**src/rtl/game_clock_ctrl.sv**
```systemverilog
// game_clock_ctrl
// Basketball game clock. Counts a period down at TICK_HZ resolution
// (mm:ss.t), sequences regulation and overtime periods, supports
// pause/resume and manual time load while stopped, and drives an
// end-of-period horn window plus a game-over flag.
//
// state    | meaning
// ---------+-------------------------------------------------------------
// ST_STOP  | clock paused; manual load allowed; start_stop edge runs it
// ST_RUN   | counting down on each tick; start_stop edge pauses it
// ST_EXPIRED | time at 0:00.0, horn sounding; next_per edge advances
// ST_FINAL | game over; outputs frozen (horn finishes), reset only exit
//
// Ports
//   i_clk         board oscillator
//   i_reset       asynchronous, active-low reset
//   i_start_stop  button level, rising edge toggles run/stop
//   i_next_per    button level, rising edge advances an expired period
//   i_tie         scores-tied level, sampled with the next_per edge
//   i_load_en     loads i_load_min / i_load_sec while stopped
//   i_load_min    minutes to load
//   i_load_sec    seconds to load (clamped to 59)
//   o_min/o_sec/o_tenths  time remaining
//   o_period      current period, 1-based, overtime continues numbering
//   o_running     high in RUN
//   o_under_min   high when minutes are zero (display switches to ss.t)
//   o_period_end  high in EXPIRED
//   o_buzzer      horn drive
//   o_game_over   high in FINAL
module game_clock_ctrl #(
    parameter int CLK_HZ      = 50000000,
    parameter int TICK_HZ     = 10,
    parameter int PERIOD_MIN  = 10,
    parameter int OT_MIN      = 5,
    parameter int NUM_PERIODS = 4,
    parameter int BUZZ_TICKS  = 20,
    parameter int PER_W       = 3
) (
    input  logic             i_clk,
    input  logic             i_reset,
    input  logic             i_start_stop,
    input  logic             i_next_per,
    input  logic             i_tie,
    input  logic             i_load_en,
    input  logic [6:0]       i_load_min,
    input  logic [5:0]       i_load_sec,
    output logic [6:0]       o_min,
    output logic [5:0]       o_sec,
    output logic [3:0]       o_tenths,
    output logic [PER_W-1:0] o_period,
    output logic             o_running,
    output logic             o_under_min,
    output logic             o_period_end,
    output logic             o_buzzer,
    output logic             o_game_over
);

    localparam int DIV   = CLK_HZ / TICK_HZ;
    localparam int PSC_W = (DIV > 1) ? $clog2(DIV) : 1;
    localparam int BZ_W  = (BUZZ_TICKS > 0) ? $clog2(BUZZ_TICKS + 1) : 1;
    localparam logic [PSC_W-1:0] PSC_LAST = PSC_W'(DIV - 1);

    typedef enum logic [1:0] {
        ST_STOP,
        ST_RUN,
        ST_EXPIRED,
        ST_FINAL
    } state_t;

    state_t            r_state;
    logic [6:0]        r_min;
    logic [5:0]        r_sec;
    logic [3:0]        r_tenths;
    logic [PER_W-1:0]  r_period;
    logic              r_running;
    logic              r_period_end;
    logic              r_game_over;
    logic [BZ_W-1:0]   r_buzz_cnt;
    logic [PSC_W-1:0]  r_psc;

    logic [1:0]        r_ss_sync;
    logic [1:0]        r_np_sync;
    logic [1:0]        r_tie_sync;
    logic              r_ss_d;
    logic              r_np_d;

    logic              w_ss_edge;
    logic              w_np_edge;
    logic              w_psc_en;
    logic              w_tick;
    logic              w_adv_reg;
    logic              w_adv_ot;
    logic              w_per_load;
    logic              w_time_zero;
    logic              w_last_tenth;
    logic [6:0]        w_dec_min;
    logic [5:0]        w_dec_sec;
    logic [3:0]        w_dec_tenths;
    logic [5:0]        w_load_sec_clamped;

    // Button and tie synchronisers plus edge-detect history
    always_ff @(posedge i_clk or negedge i_reset) begin
        if (!i_reset) begin
            r_ss_sync  <= 2'b00;
            r_np_sync  <= 2'b00;
            r_tie_sync <= 2'b00;
            r_ss_d     <= 1'b0;
            r_np_d     <= 1'b0;
        end else begin
            r_ss_sync  <= {r_ss_sync[0], i_start_stop};
            r_np_sync  <= {r_np_sync[0], i_next_per};
            r_tie_sync <= {r_tie_sync[0], i_tie};
            r_ss_d     <= r_ss_sync[1];
            r_np_d     <= r_np_sync[1];
        end
    end

    assign w_ss_edge = r_ss_sync[1] & ~r_ss_d;
    assign w_np_edge = r_np_sync[1] & ~r_np_d;

    assign w_adv_reg  = int'(r_period) < NUM_PERIODS;
    assign w_adv_ot   = !w_adv_reg && r_tie_sync[1] && (r_period != '1);
    assign w_per_load = (r_state == ST_EXPIRED) && w_np_edge && (w_adv_reg || w_adv_ot);

    // The prescaler also runs while the horn counts down, so the horn
    // length is measured in ticks even after the clock has stopped.
    assign w_psc_en = (r_state == ST_RUN) || (r_buzz_cnt != '0);
    assign w_tick   = w_psc_en && (r_psc == PSC_LAST);

    always_ff @(posedge i_clk or negedge i_reset) begin
        if (!i_reset) begin
            r_psc <= '0;
        end else if (w_per_load) begin
            r_psc <= '0;
        end else if (w_psc_en) begin
            r_psc <= (r_psc == PSC_LAST) ? '0 : r_psc + 1'b1;
        end
    end

    // mm:ss.t decrement with borrow
    always_comb begin
        w_dec_min    = r_min;
        w_dec_sec    = r_sec;
        w_dec_tenths = r_tenths;
        if (r_tenths != 4'd0) begin
            w_dec_tenths = r_tenths - 4'd1;
        end else begin
            w_dec_tenths = 4'd9;
            if (r_sec != 6'd0) begin
                w_dec_sec = r_sec - 6'd1;
            end else begin
                w_dec_sec = 6'd59;
                w_dec_min = r_min - 7'd1;
            end
        end
    end

    assign w_time_zero  = (r_min == 7'd0) && (r_sec == 6'd0) && (r_tenths == 4'd0);
    assign w_last_tenth = (r_min == 7'd0) && (r_sec == 6'd0) && (r_tenths == 4'd1);
    assign w_load_sec_clamped = (i_load_sec > 6'd59) ? 6'd59 : i_load_sec;

    always_ff @(posedge i_clk or negedge i_reset) begin
        if (!i_reset) begin
            r_state      <= ST_STOP;
            r_min        <= 7'(PERIOD_MIN);
            r_sec        <= 6'd0;
            r_tenths     <= 4'd0;
            r_period     <= PER_W'(1);
            r_running    <= 1'b0;
            r_period_end <= 1'b0;
            r_game_over  <= 1'b0;
            r_buzz_cnt   <= '0;
        end else begin
            if (w_tick && (r_buzz_cnt != '0)) begin
                r_buzz_cnt <= r_buzz_cnt - 1'b1;
            end
            case (r_state)
                ST_STOP: begin
                    if (i_load_en) begin
                        r_min    <= i_load_min;
                        r_sec    <= w_load_sec_clamped;
                        r_tenths <= 4'd0;
                    end else if (w_ss_edge) begin
                        if (w_time_zero) begin
                            r_state      <= ST_EXPIRED;
                            r_period_end <= 1'b1;
                            r_buzz_cnt   <= BZ_W'(BUZZ_TICKS);
                        end else begin
                            r_state   <= ST_RUN;
                            r_running <= 1'b1;
                        end
                    end
                end
                ST_RUN: begin
                    if (w_tick && !w_time_zero) begin
                        r_min    <= w_dec_min;
                        r_sec    <= w_dec_sec;
                        r_tenths <= w_dec_tenths;
                    end
                    // Expiry outranks a simultaneous pause request
                    if (w_tick && w_last_tenth) begin
                        r_state      <= ST_EXPIRED;
                        r_running    <= 1'b0;
                        r_period_end <= 1'b1;
                        r_buzz_cnt   <= BZ_W'(BUZZ_TICKS);
                    end else if (w_ss_edge) begin
                        r_state   <= ST_STOP;
                        r_running <= 1'b0;
                    end
                end
                ST_EXPIRED: begin
                    if (w_np_edge) begin
                        r_period_end <= 1'b0;
                        if (w_adv_reg || w_adv_ot) begin
                            r_state    <= ST_STOP;
                            r_period   <= r_period + 1'b1;
                            r_min      <= w_adv_reg ? 7'(PERIOD_MIN) : 7'(OT_MIN);
                            r_sec      <= 6'd0;
                            r_tenths   <= 4'd0;
                            r_buzz_cnt <= '0;
                        end else begin
                            r_state     <= ST_FINAL;
                            r_game_over <= 1'b1;
                        end
                    end
                end
                ST_FINAL: begin
                end
                default: begin
                    r_state <= ST_STOP;
                end
            endcase
        end
    end

    assign o_min        = r_min;
    assign o_sec        = r_sec;
    assign o_tenths     = r_tenths;
    assign o_period     = r_period;
    assign o_running    = r_running;
    assign o_under_min  = (r_min == 7'd0);
    assign o_period_end = r_period_end;
    assign o_buzzer     = (r_buzz_cnt != '0);
    assign o_game_over  = r_game_over;

endmodule
```
**config.mk**
```make
export PLATFORM = ihp-sg13g2
export DESIGN_NAME = game_clock_ctrl
export DESIGN_NICKNAME = d
export VERILOG_FILES = /design/src/rtl/game_clock_ctrl.sv
export SDC_FILE = /design/constraint.sdc
export NUM_CORES = 1
export LEC_CHECK = 0
export ABC_CLOCK_PERIOD_IN_PS = 1900
export BUFFER_PORTS_ARGS = -buffer_cell sg13g2_buf_2
export CORE_ASPECT_RATIO = 1.25
export CORE_UTILIZATION = 52
export DETAILED_ROUTE_END_ITERATION = 6
export HOLD_SLACK_MARGIN = 0.06
export PLACE_DENSITY = 0.82
export SYNTH_ARGS = -nofsm -noshare
export SYNTH_HDL_FRONTEND = slang
export SYNTH_SLANG_ARGS = --single-unit
```
**constraint.sdc**
```tcl
create_clock -name i_clk -period 1.9 [get_ports i_clk]
set_clock_uncertainty 0.1 [all_clocks]
set_input_delay 0.095 -clock i_clk [delete_from_list [all_inputs] [get_ports i_clk]]
set_output_delay 0.095 -clock i_clk [all_outputs]
set_load 0.02 [all_outputs]
```
==> results of run 1 <==
-- power by group through the flow --
stage / clock network, mW / logic [mW] / registers (mW)
6_report: 0.997 / 0.0690 / 1.67
4_1_cts: 1.02 / 0.0678 / 1.67
3_3_place_gp: 0 / 0.0474 / 1.69
3_5_place_dp: 0 / 0.0489 / 1.69
5_1_grt: 1.07 / 0.0751 / 1.67
2_1_floorplan: 0 / 0.0114 / 1.69
-- state kept, by name, summed over array words and instances, names as in the netlist --
| name | cells |
|---|---|
| r_np_d | 1 |
| r_state | 2 |
| r_np_sync | 2 |
| o_tenths | 4 |
| o_min | 7 |
| r_tie_sync | 2 |
| r_buzz_cnt | 5 |
| r_ss_sync | 2 |
| o_period_end | 1 |
| o_sec | 6 |
| o_period | 3 |
| r_psc | 23 |
| o_game_over | 1 |
| r_ss_d | 1 |
| o_running | 1 |
-- critical path: stages, from the launching register on --
cell             delay [ps]
sg13g2_dfrbpq_1         210
sg13g2_nand2b_1         120
sg13g2_nor4_2           220
sg13g2_nand4_1          230
sg13g2_o21ai_1          270
sg13g2_buf_1            180
sg13g2_nand3_1           90
sg13g2_a21o_1           130
-- worst max-delay path by stage --
stage / to / slack, ps / from / depth (start not counted)
3_5_place_dp: o_min[2]$_DFFE_PN0P_ / 280 / o_sec[0]$_DFFE_PN0P_ / 7
6_report: o_min[2]$_DFFE_PN0P_ / 230 / r_psc[10]$_DFFE_PN0P_ / 7
4_1_cts: o_min[2]$_DFFE_PN0P_ / 260 / o_sec[0]$_DFFE_PN0P_ / 7
3_3_place_gp: o_min[2]$_DFFE_PN0P_ / 330 / o_sec[0]$_DFFE_PN0P_ / 7
5_1_grt: o_min[3]$_DFFE_PN1P_ / 120 / r_psc[10]$_DFFE_PN0P_ / 7
2_1_floorplan: o_tenths[1]$_DFFE_PN0P_ / 390 / o_min[0]$_DFFE_PN0P_ / 7
-- placed cells by master (no fill, tap or decap), types with 10 or more instances in the layout --
master                instances
sg13g2_buf_2                 44
sg13g2_nand2b_1              15
sg13g2_dlygate4sd3_1         17
sg13g2_inv_1                 21
sg13g2_xor2_1                10
sg13g2_nand4_1               12
sg13g2_nor3_1                15
sg13g2_a21oi_1               29
sg13g2_buf_1                 37
sg13g2_nand3_1               29
sg13g2_buf_8                 16
sg13g2_nand2_1               38
sg13g2_nor2_1                42
sg13g2_dfrbpq_1              61
sg13g2_xnor2_1               11
sg13g2_and2_1                14
sg13g2_o21ai_1               37
-- final cells by class --
| class | instances | area share, % |
|---|---|---|
| Clock buffer | 17 | 5.03 |
| Clock inverter | 3 | 0.209 |
| Inverter | 20 | 1.44 |
| Sequential cell | 61 | 38.3 |
| Timing Repair Buffer | 98 | 12.1 |
| Multi-Input combinational cell | 332 | 42.9 |
-- layer usage --
metal   track usage, %  vias up  routed length (um)  share of wire [%]
Metal1               -     1777                   -                  -
Metal2            23.4     1642                7400                 56
Metal3            11.1      153                4930                 37
Metal4           0.744        2                 885                6.7
Metal5               0        -                  27               0.20
-- kinds of logic after synthesis --
logic type	share of synthesized area (%)
buffers and inverters	6.44
XOR/XNOR	4.51
AO/OA/AOI/OAI	12.2
flip-flops	44.2
multiplexers	0.805
AND/OR/NAND/NOR	31.9
-- timing repair --
item                                    CTS  global route
endpoints found under the hold margin    25             1
endpoints found under the setup margin    0             0
hold buffers                             16             1
==> results, run 1 <==
- The run finished, with violations left.
- The checks that failed: max-fanout violations.
- The worst vdd rail ir drop is 0.00351 V.
- For this run, the leading register cell type out of synthesis is sg13g2_dfrbpq_1.
- The effective utilization at floorplan is 53.5%.
- The first global-routing pass estimated 21200 um of wire.
- In this run the power spent charging and discharging nets is 0.392 mW.
- The overall power after layout is 2.74 mW.
- The clock reaches the later pin of the worst-skew pair after 340 ps.
- The endpoint identified for the worst register-to-register timing path is o_min[2]$_DFFE_PN0P_.
- The worst setup path is launched from a flip-flop.
- In this run the core area contains 33 standard-cell rows.
- Once routing completed, OpenROAD measured the worst setup slack at 229 ps.
- The number of global-route vias before repair is 3386.
- The number of instances on the worst hold path is 5.
- The maximum clock frequency is 0.599 GHz.
- The inserted tap cell count is 0.
- After the last flow step, the layout net total stands at 549.
- The clock drives 61 sinks.
- The maximum clock insertion buffer count is 2.
- The number of nets produced by synthesis is 460.
- The clock network accounts for 36.4% of the total power.
- The worst register-to-register path begins at r_psc[10]$_DFFE_PN0P_.
- The number of hold-slack violations in the final timing report is 0.
- In this run the horizontal extent of the chip is 137 um.
- Relative to the synthesized area, the layout overhead comes to 15.2%.
- For the worst setup path, the data arrival time is 1790 ps.
- Dividing the synthesized area by the synthesized cell count gives 15.3 sq um.
- The CTS buffer count is 17.
- CTS built an H-tree with a depth of 4.
- Global routing used 8.35% of the available tracks across all layers.
- The setup slack of the most critical reg-to-reg path is 230 ps.
- The actual transition at the worst max-transition pin is 353 ps.
- The worst min-delay path category is input port to flip-flop.
- Across all layers, the routed design uses 3574 vias.
- In the post-synthesis netlist, the biggest area contributors are sg13g2_dfrbpq_1 (44%), sg13g2_o21ai_1 (5.0%), sg13g2_nor2_1 (4.5%).
- TritonCTS built the clock tree.
- The analysis attributes to cell leakage a power of 350 nW.
- The number of max-fanout violations in the final report is 1.
- Synthesis handed over a netlist of 441 instances.
- 44 I/O pins were placed.
- The classification of the worst setup path is flip-flop to flip-flop.
- The power share of the sequential group is 61.1%.
- Measured along the y axis, the die boundary spans 163 um.
- The clock root buffer is sg13g2_buf_4.
- The placement-stage worst setup slack is 278 ps.
- Ranked by instance count, the synthesized netlist is headed by sg13g2_dfrbpq_1 (61), sg13g2_nor2_1 (42), sg13g2_nand2_1 (38).
- After synthesis the netlist holds a flip-flop and latch count of 61.
- The total number of yosys warnings is 1.
- The routability congestion estimate is 0.506.
- The end point of the worst hold path is o_sec[1]$_DFFE_PN0P_.
- The count of pins over their slew limit is 0.
- The share of total power dissipated in combinational logic is 2.5%.
- The synthesized netlist contains 38 unique library cells.
- At the end of the flow the core is filled with cells to 61.7%.
- The worst hold margin is 92.5 ps.
- The count of antenna diodes in the layout is 0.
- The setup-violating endpoint count in the final report is 0.
- The post-cts repair resize count is 0.
- Of the post-synthesis cell area, the dominant cell type holds 44.2%.
- The die area is 22300 sq um.
- The number of DRC violations after detailed routing is 0.
- The count of max-cap constraint violations is 0.
- The combined area of all synthesized cells is 6760 sq um.
- The final antenna-violating net count is 0.
- The startpoint of the worst hold path is i_load_sec[1].
- For this design the ratio of total power to cell area is 352 nW/um^2.
- The count of non-filler cells in the finished layout is 531.
- The maximum number of pins on one net before global-route repair is 17.
- The initial antenna violation count is 0.
- The post-route netlist has 14.9% of its cells at a drive strength greater than 1.
- The area used by sequential logic in the layout is 2990 sq um.
- The post-detailed-route wirelength per cell is 24.9 um.
- The total overflow left after global routing is 0.
- The number of placed instances, taps included is 494.
- The most common cell in the synthesized netlist is sg13g2_dfrbpq_1.
- Fill cells in the final layout number 647.
- The core box area is 12600 sq um.
- The count of input and output buffers is 43.
- The routed design has 13200 um of wire.
- The post-synthesis sequential area ratio is 44.2%.
- Cell internal power was estimated by the tool at 2.35 mW.
- The total setup buffers inserted after CTS is 0.
- The area of all placed cells without fillers is 7790 sq um.
- The synthesized design spends more area on one cell type than any other, namely sg13g2_dfrbpq_1.
- Detailed placement ended at an HPWL of 10200 um.
- Net switching is 14.3% of the power.
- The minimum clock period after layout is 1670 ps.
- Setup repair after global routing left no endpoint under its margin.
- The number of iterations in the first detailed-routing pass is 5.
- The maximum fanout count along the critical path is 5.
- The worst path uses 87.9% of the clock period.
- The relative slew slack is 85.9%.
- The iteration-0 DRC count of the detailed router is 340.
- At the worst endpoint, the required time is 2020 ps.
- The total placed instance area is 7110 sq um.
- The worst register-to-register path has a depth of 7.
- The footprint of the multi-input gates is 3340 sq um.
- The clock edge transition at the registers on the reported setup and hold paths is 30 ps.
- In the routed layout, each cell is associated on average with a via count of 6.73.
- STA classifies the critical path endpoint as a flip-flop.
- Adding up every negative setup slack in the final design gives 0 ps.
Power figures use the tool's default switching activity.
==> inputs of run 2 (changes only) <==
- RECOVER_POWER: unset -> 100
==> results, run 2 (synthesized netlist as in run 1, its figures left out) <==
- The flow ran to the end, but the final reports show violations.
- The final reports fail on max-fanout violations.
- The worst pin sits at a relative slew slack of 86.2%.
- At the pin with the least slew margin, the transition time is 346 ps.
- The net count of the finished layout is 549.
- The final antenna-violating net count is 0.
- The cell that appears most often on the critical path is sg13g2_nand3_1.
- The launching element type of the critical path is a flip-flop.
- TritonCTS built the clock tree.
- The CTS H-tree depth is 4.
- In this run the power density over the cells is 355 nW/um^2.
- In this design, the largest share of critical-path delay is due to simple AND/OR/NAND/NOR gates.
- Dividing the detail-routed via count by the number of cells gives 6.76.
- The setup TNS is 0 ps.
- The number of DRC violations after detailed routing is 0.
- The core box area is 12600 sq um.
- The initial antenna violation count is 0.
- The kind of end point of the critical path is a flip-flop.
- Across the VDD grid, the largest voltage drop is 0.00351 V.
- The maximum clock frequency is 0.594 GHz.
- The register name with the most flops is r_psc.
- The flow inserted 0 tap cells.
- After layout, the worst path uses 88.6% of the clock period.
- The iteration-0 DRC count of the detailed router is 365.
- The count of antenna diodes in the layout is 0.
- The first detailed-routing pass took 5 iterations.
- The number of hold-slack violations in the final timing report is 0.
- The number of global-route vias before repair was 3386.
- The count of pins over their slew limit is 0.
- The layout-stage area growth over the synthesis result is 14.3%.
- The flip-flop count of the largest register, all copies and words added is 23.
- Once detailed placement completed, the half-perimeter wirelength came to 10200 um.
- The die covers 22300 sq um.
- The critical path buffer and inverter count is 1.
- The worst hold path belongs to the class input port to flip-flop.
- Pin placement for this block handled 44 I/O pins.
- The minimum clock period after layout is 1680 ps.
- After detailed routing, the average wire length per cell comes to 24.8 um.
- The total routing resource utilization after global routing is 8.35%.
- The clock edge transition at the registers on the reported setup and hold paths is 30 ps.
- The layout has 664 filler cells.
- Summing all non-filler instances in the final layout gives an area of 7730 sq um.
- The tool flagged a number of max-cap violations equal to 0.
- After floorplanning, the core was divided into 33 placement rows.
- The effective utilization at floorplan is 53.5%.
- The global route total overflow is 0.
- The most common library cell in the layout ignoring fill and taps is sg13g2_buf_1.
- The setup-violating endpoint count in the final report is 0.
- The count of input and output buffers is 43.
- Setup repair after global routing left no endpoint under its margin.
- The CTS buffer count is 17.
- The clock root buffer is sg13g2_buf_4.
- The floorplan die width is 137 um.
- The routability congestion estimate is 0.506.
- The routed layout has 3591 vias.
- The setup path with the least slack is of type flip-flop to flip-flop.
- The standby leakage power is 351 nW.
- The total placed instance area is 7110 sq um.
- The peak per-stage delay on the critical path is 310 ps.
- The first global-routing pass estimated 21200 um of wire.
- CTS saw 61 sinks.
- The cell type of the slowest stage on the worst timing path is sg13g2_nand3_1.
- The height of the chip is 163 um.
- The number of max-fanout violations in the final report is 1.
- Walking the worst path, the cells encountered are nand2b_2, nor4_1, nand3_1, a21oi_2, buf_1, or3_1, nand3_1.
- The share of cells above drive strength 1 is 9.60%.
- The data required time at the worst endpoint is 2020 ps.
- The later pin in the worst-skew pair is clocked with a latency of 340 ps.
- The maximum number of pins on one net before global-route repair is 17.
- The clock passes through at most 2 buffers.
- The maximum fanout count along the critical path is 6.
- The arrival time of the worst setup path is 1800 ps.
- For this block, the routed nets add up to 13200 um of wire.
- Leaving out fill and tap cells, the most frequent cells in the layout are sg13g2_buf_1 (62), sg13g2_dfrbpq_1 (61), sg13g2_nor2_1 (42).
[run 2: per-layer routing]
layer | global-route usage [%] | wire [um] | vias to the layer above
Metal5 | 0 | 3 | -
Metal4 | 0.744 | 860 | 4
Metal3 | 11.1 | 4980 | 166
Metal2 | 23.4 | 7350 | 1644
Metal1 | - | - | 1777
[run 2: metrics by stage]
stage          util [%]  cells  setup WS, ps  hold WS [ps]  power (mW)
6_report           61.2    531           216          93.3        2.74
5_1_grt            61.2    531          98.0          93.8        2.82
3_3_place_gp       56.3    494           329          84.0        1.74
4_1_cts            61.6    530           258          61.2        2.76
3_5_place_dp       56.3    494           278          86.0        1.74
2_1_floorplan         -    441           389          27.2        1.70
[run 2: area by class of cell]
cell class | count | area (sq um) | area share, %
Clock buffer | 17 | 392 | 5.07
Clock inverter | 3 | 16.3 | 0.211
Inverter | 20 | 112 | 1.45
Multi-Input combinational cell | 332 | 3320 | 43.0
Sequential cell | 61 | 2990 | 38.6
Timing Repair Buffer | 98 | 900 | 11.6
[run 2: tightest hold or removal path, stage by stage]
cell	delay, ps
sg13g2_buf_2	60
sg13g2_nand2b_1	70
sg13g2_a22oi_1	80
sg13g2_or3_1	140
sg13g2_nand3_1	40
[run 2: worst paths after layout]
kind	depth (start not counted)	start	slack (ps)	endpoint
setup / recovery	7	o_min[0]$_DFFE_PN0P_	220	o_sec[1]$_DFFE_PN0P_
hold / removal	5	i_load_sec[1]	90	o_sec[1]$_DFFE_PN0P_
setup reg to reg	7	o_min[0]$_DFFE_PN0P_	220	o_sec[1]$_DFFE_PN0P_
hold reg to reg	0	r_np_sync[0]$_DFF_PN0_	100	r_np_sync[1]$_DFF_PN0_
max in group asynchronous	4	i_reset	830	o_game_over$_DFFE_PN0P_
min in group asynchronous	2	i_reset	290	r_psc[12]$_DFFE_PN0P_
[run 2: timing repair]
action,4_1_cts,5_1_grt
hold buffers,16,1
gates resized for setup,0,0
endpoints found under the hold margin,25,1
setup buffers,0,0
[run 2: power breakdown]
group          switching [mW]  internal [mW]
Combinational          0.0318         0.0368
Sequential            0.00188           1.67
Clock                   0.360          0.639
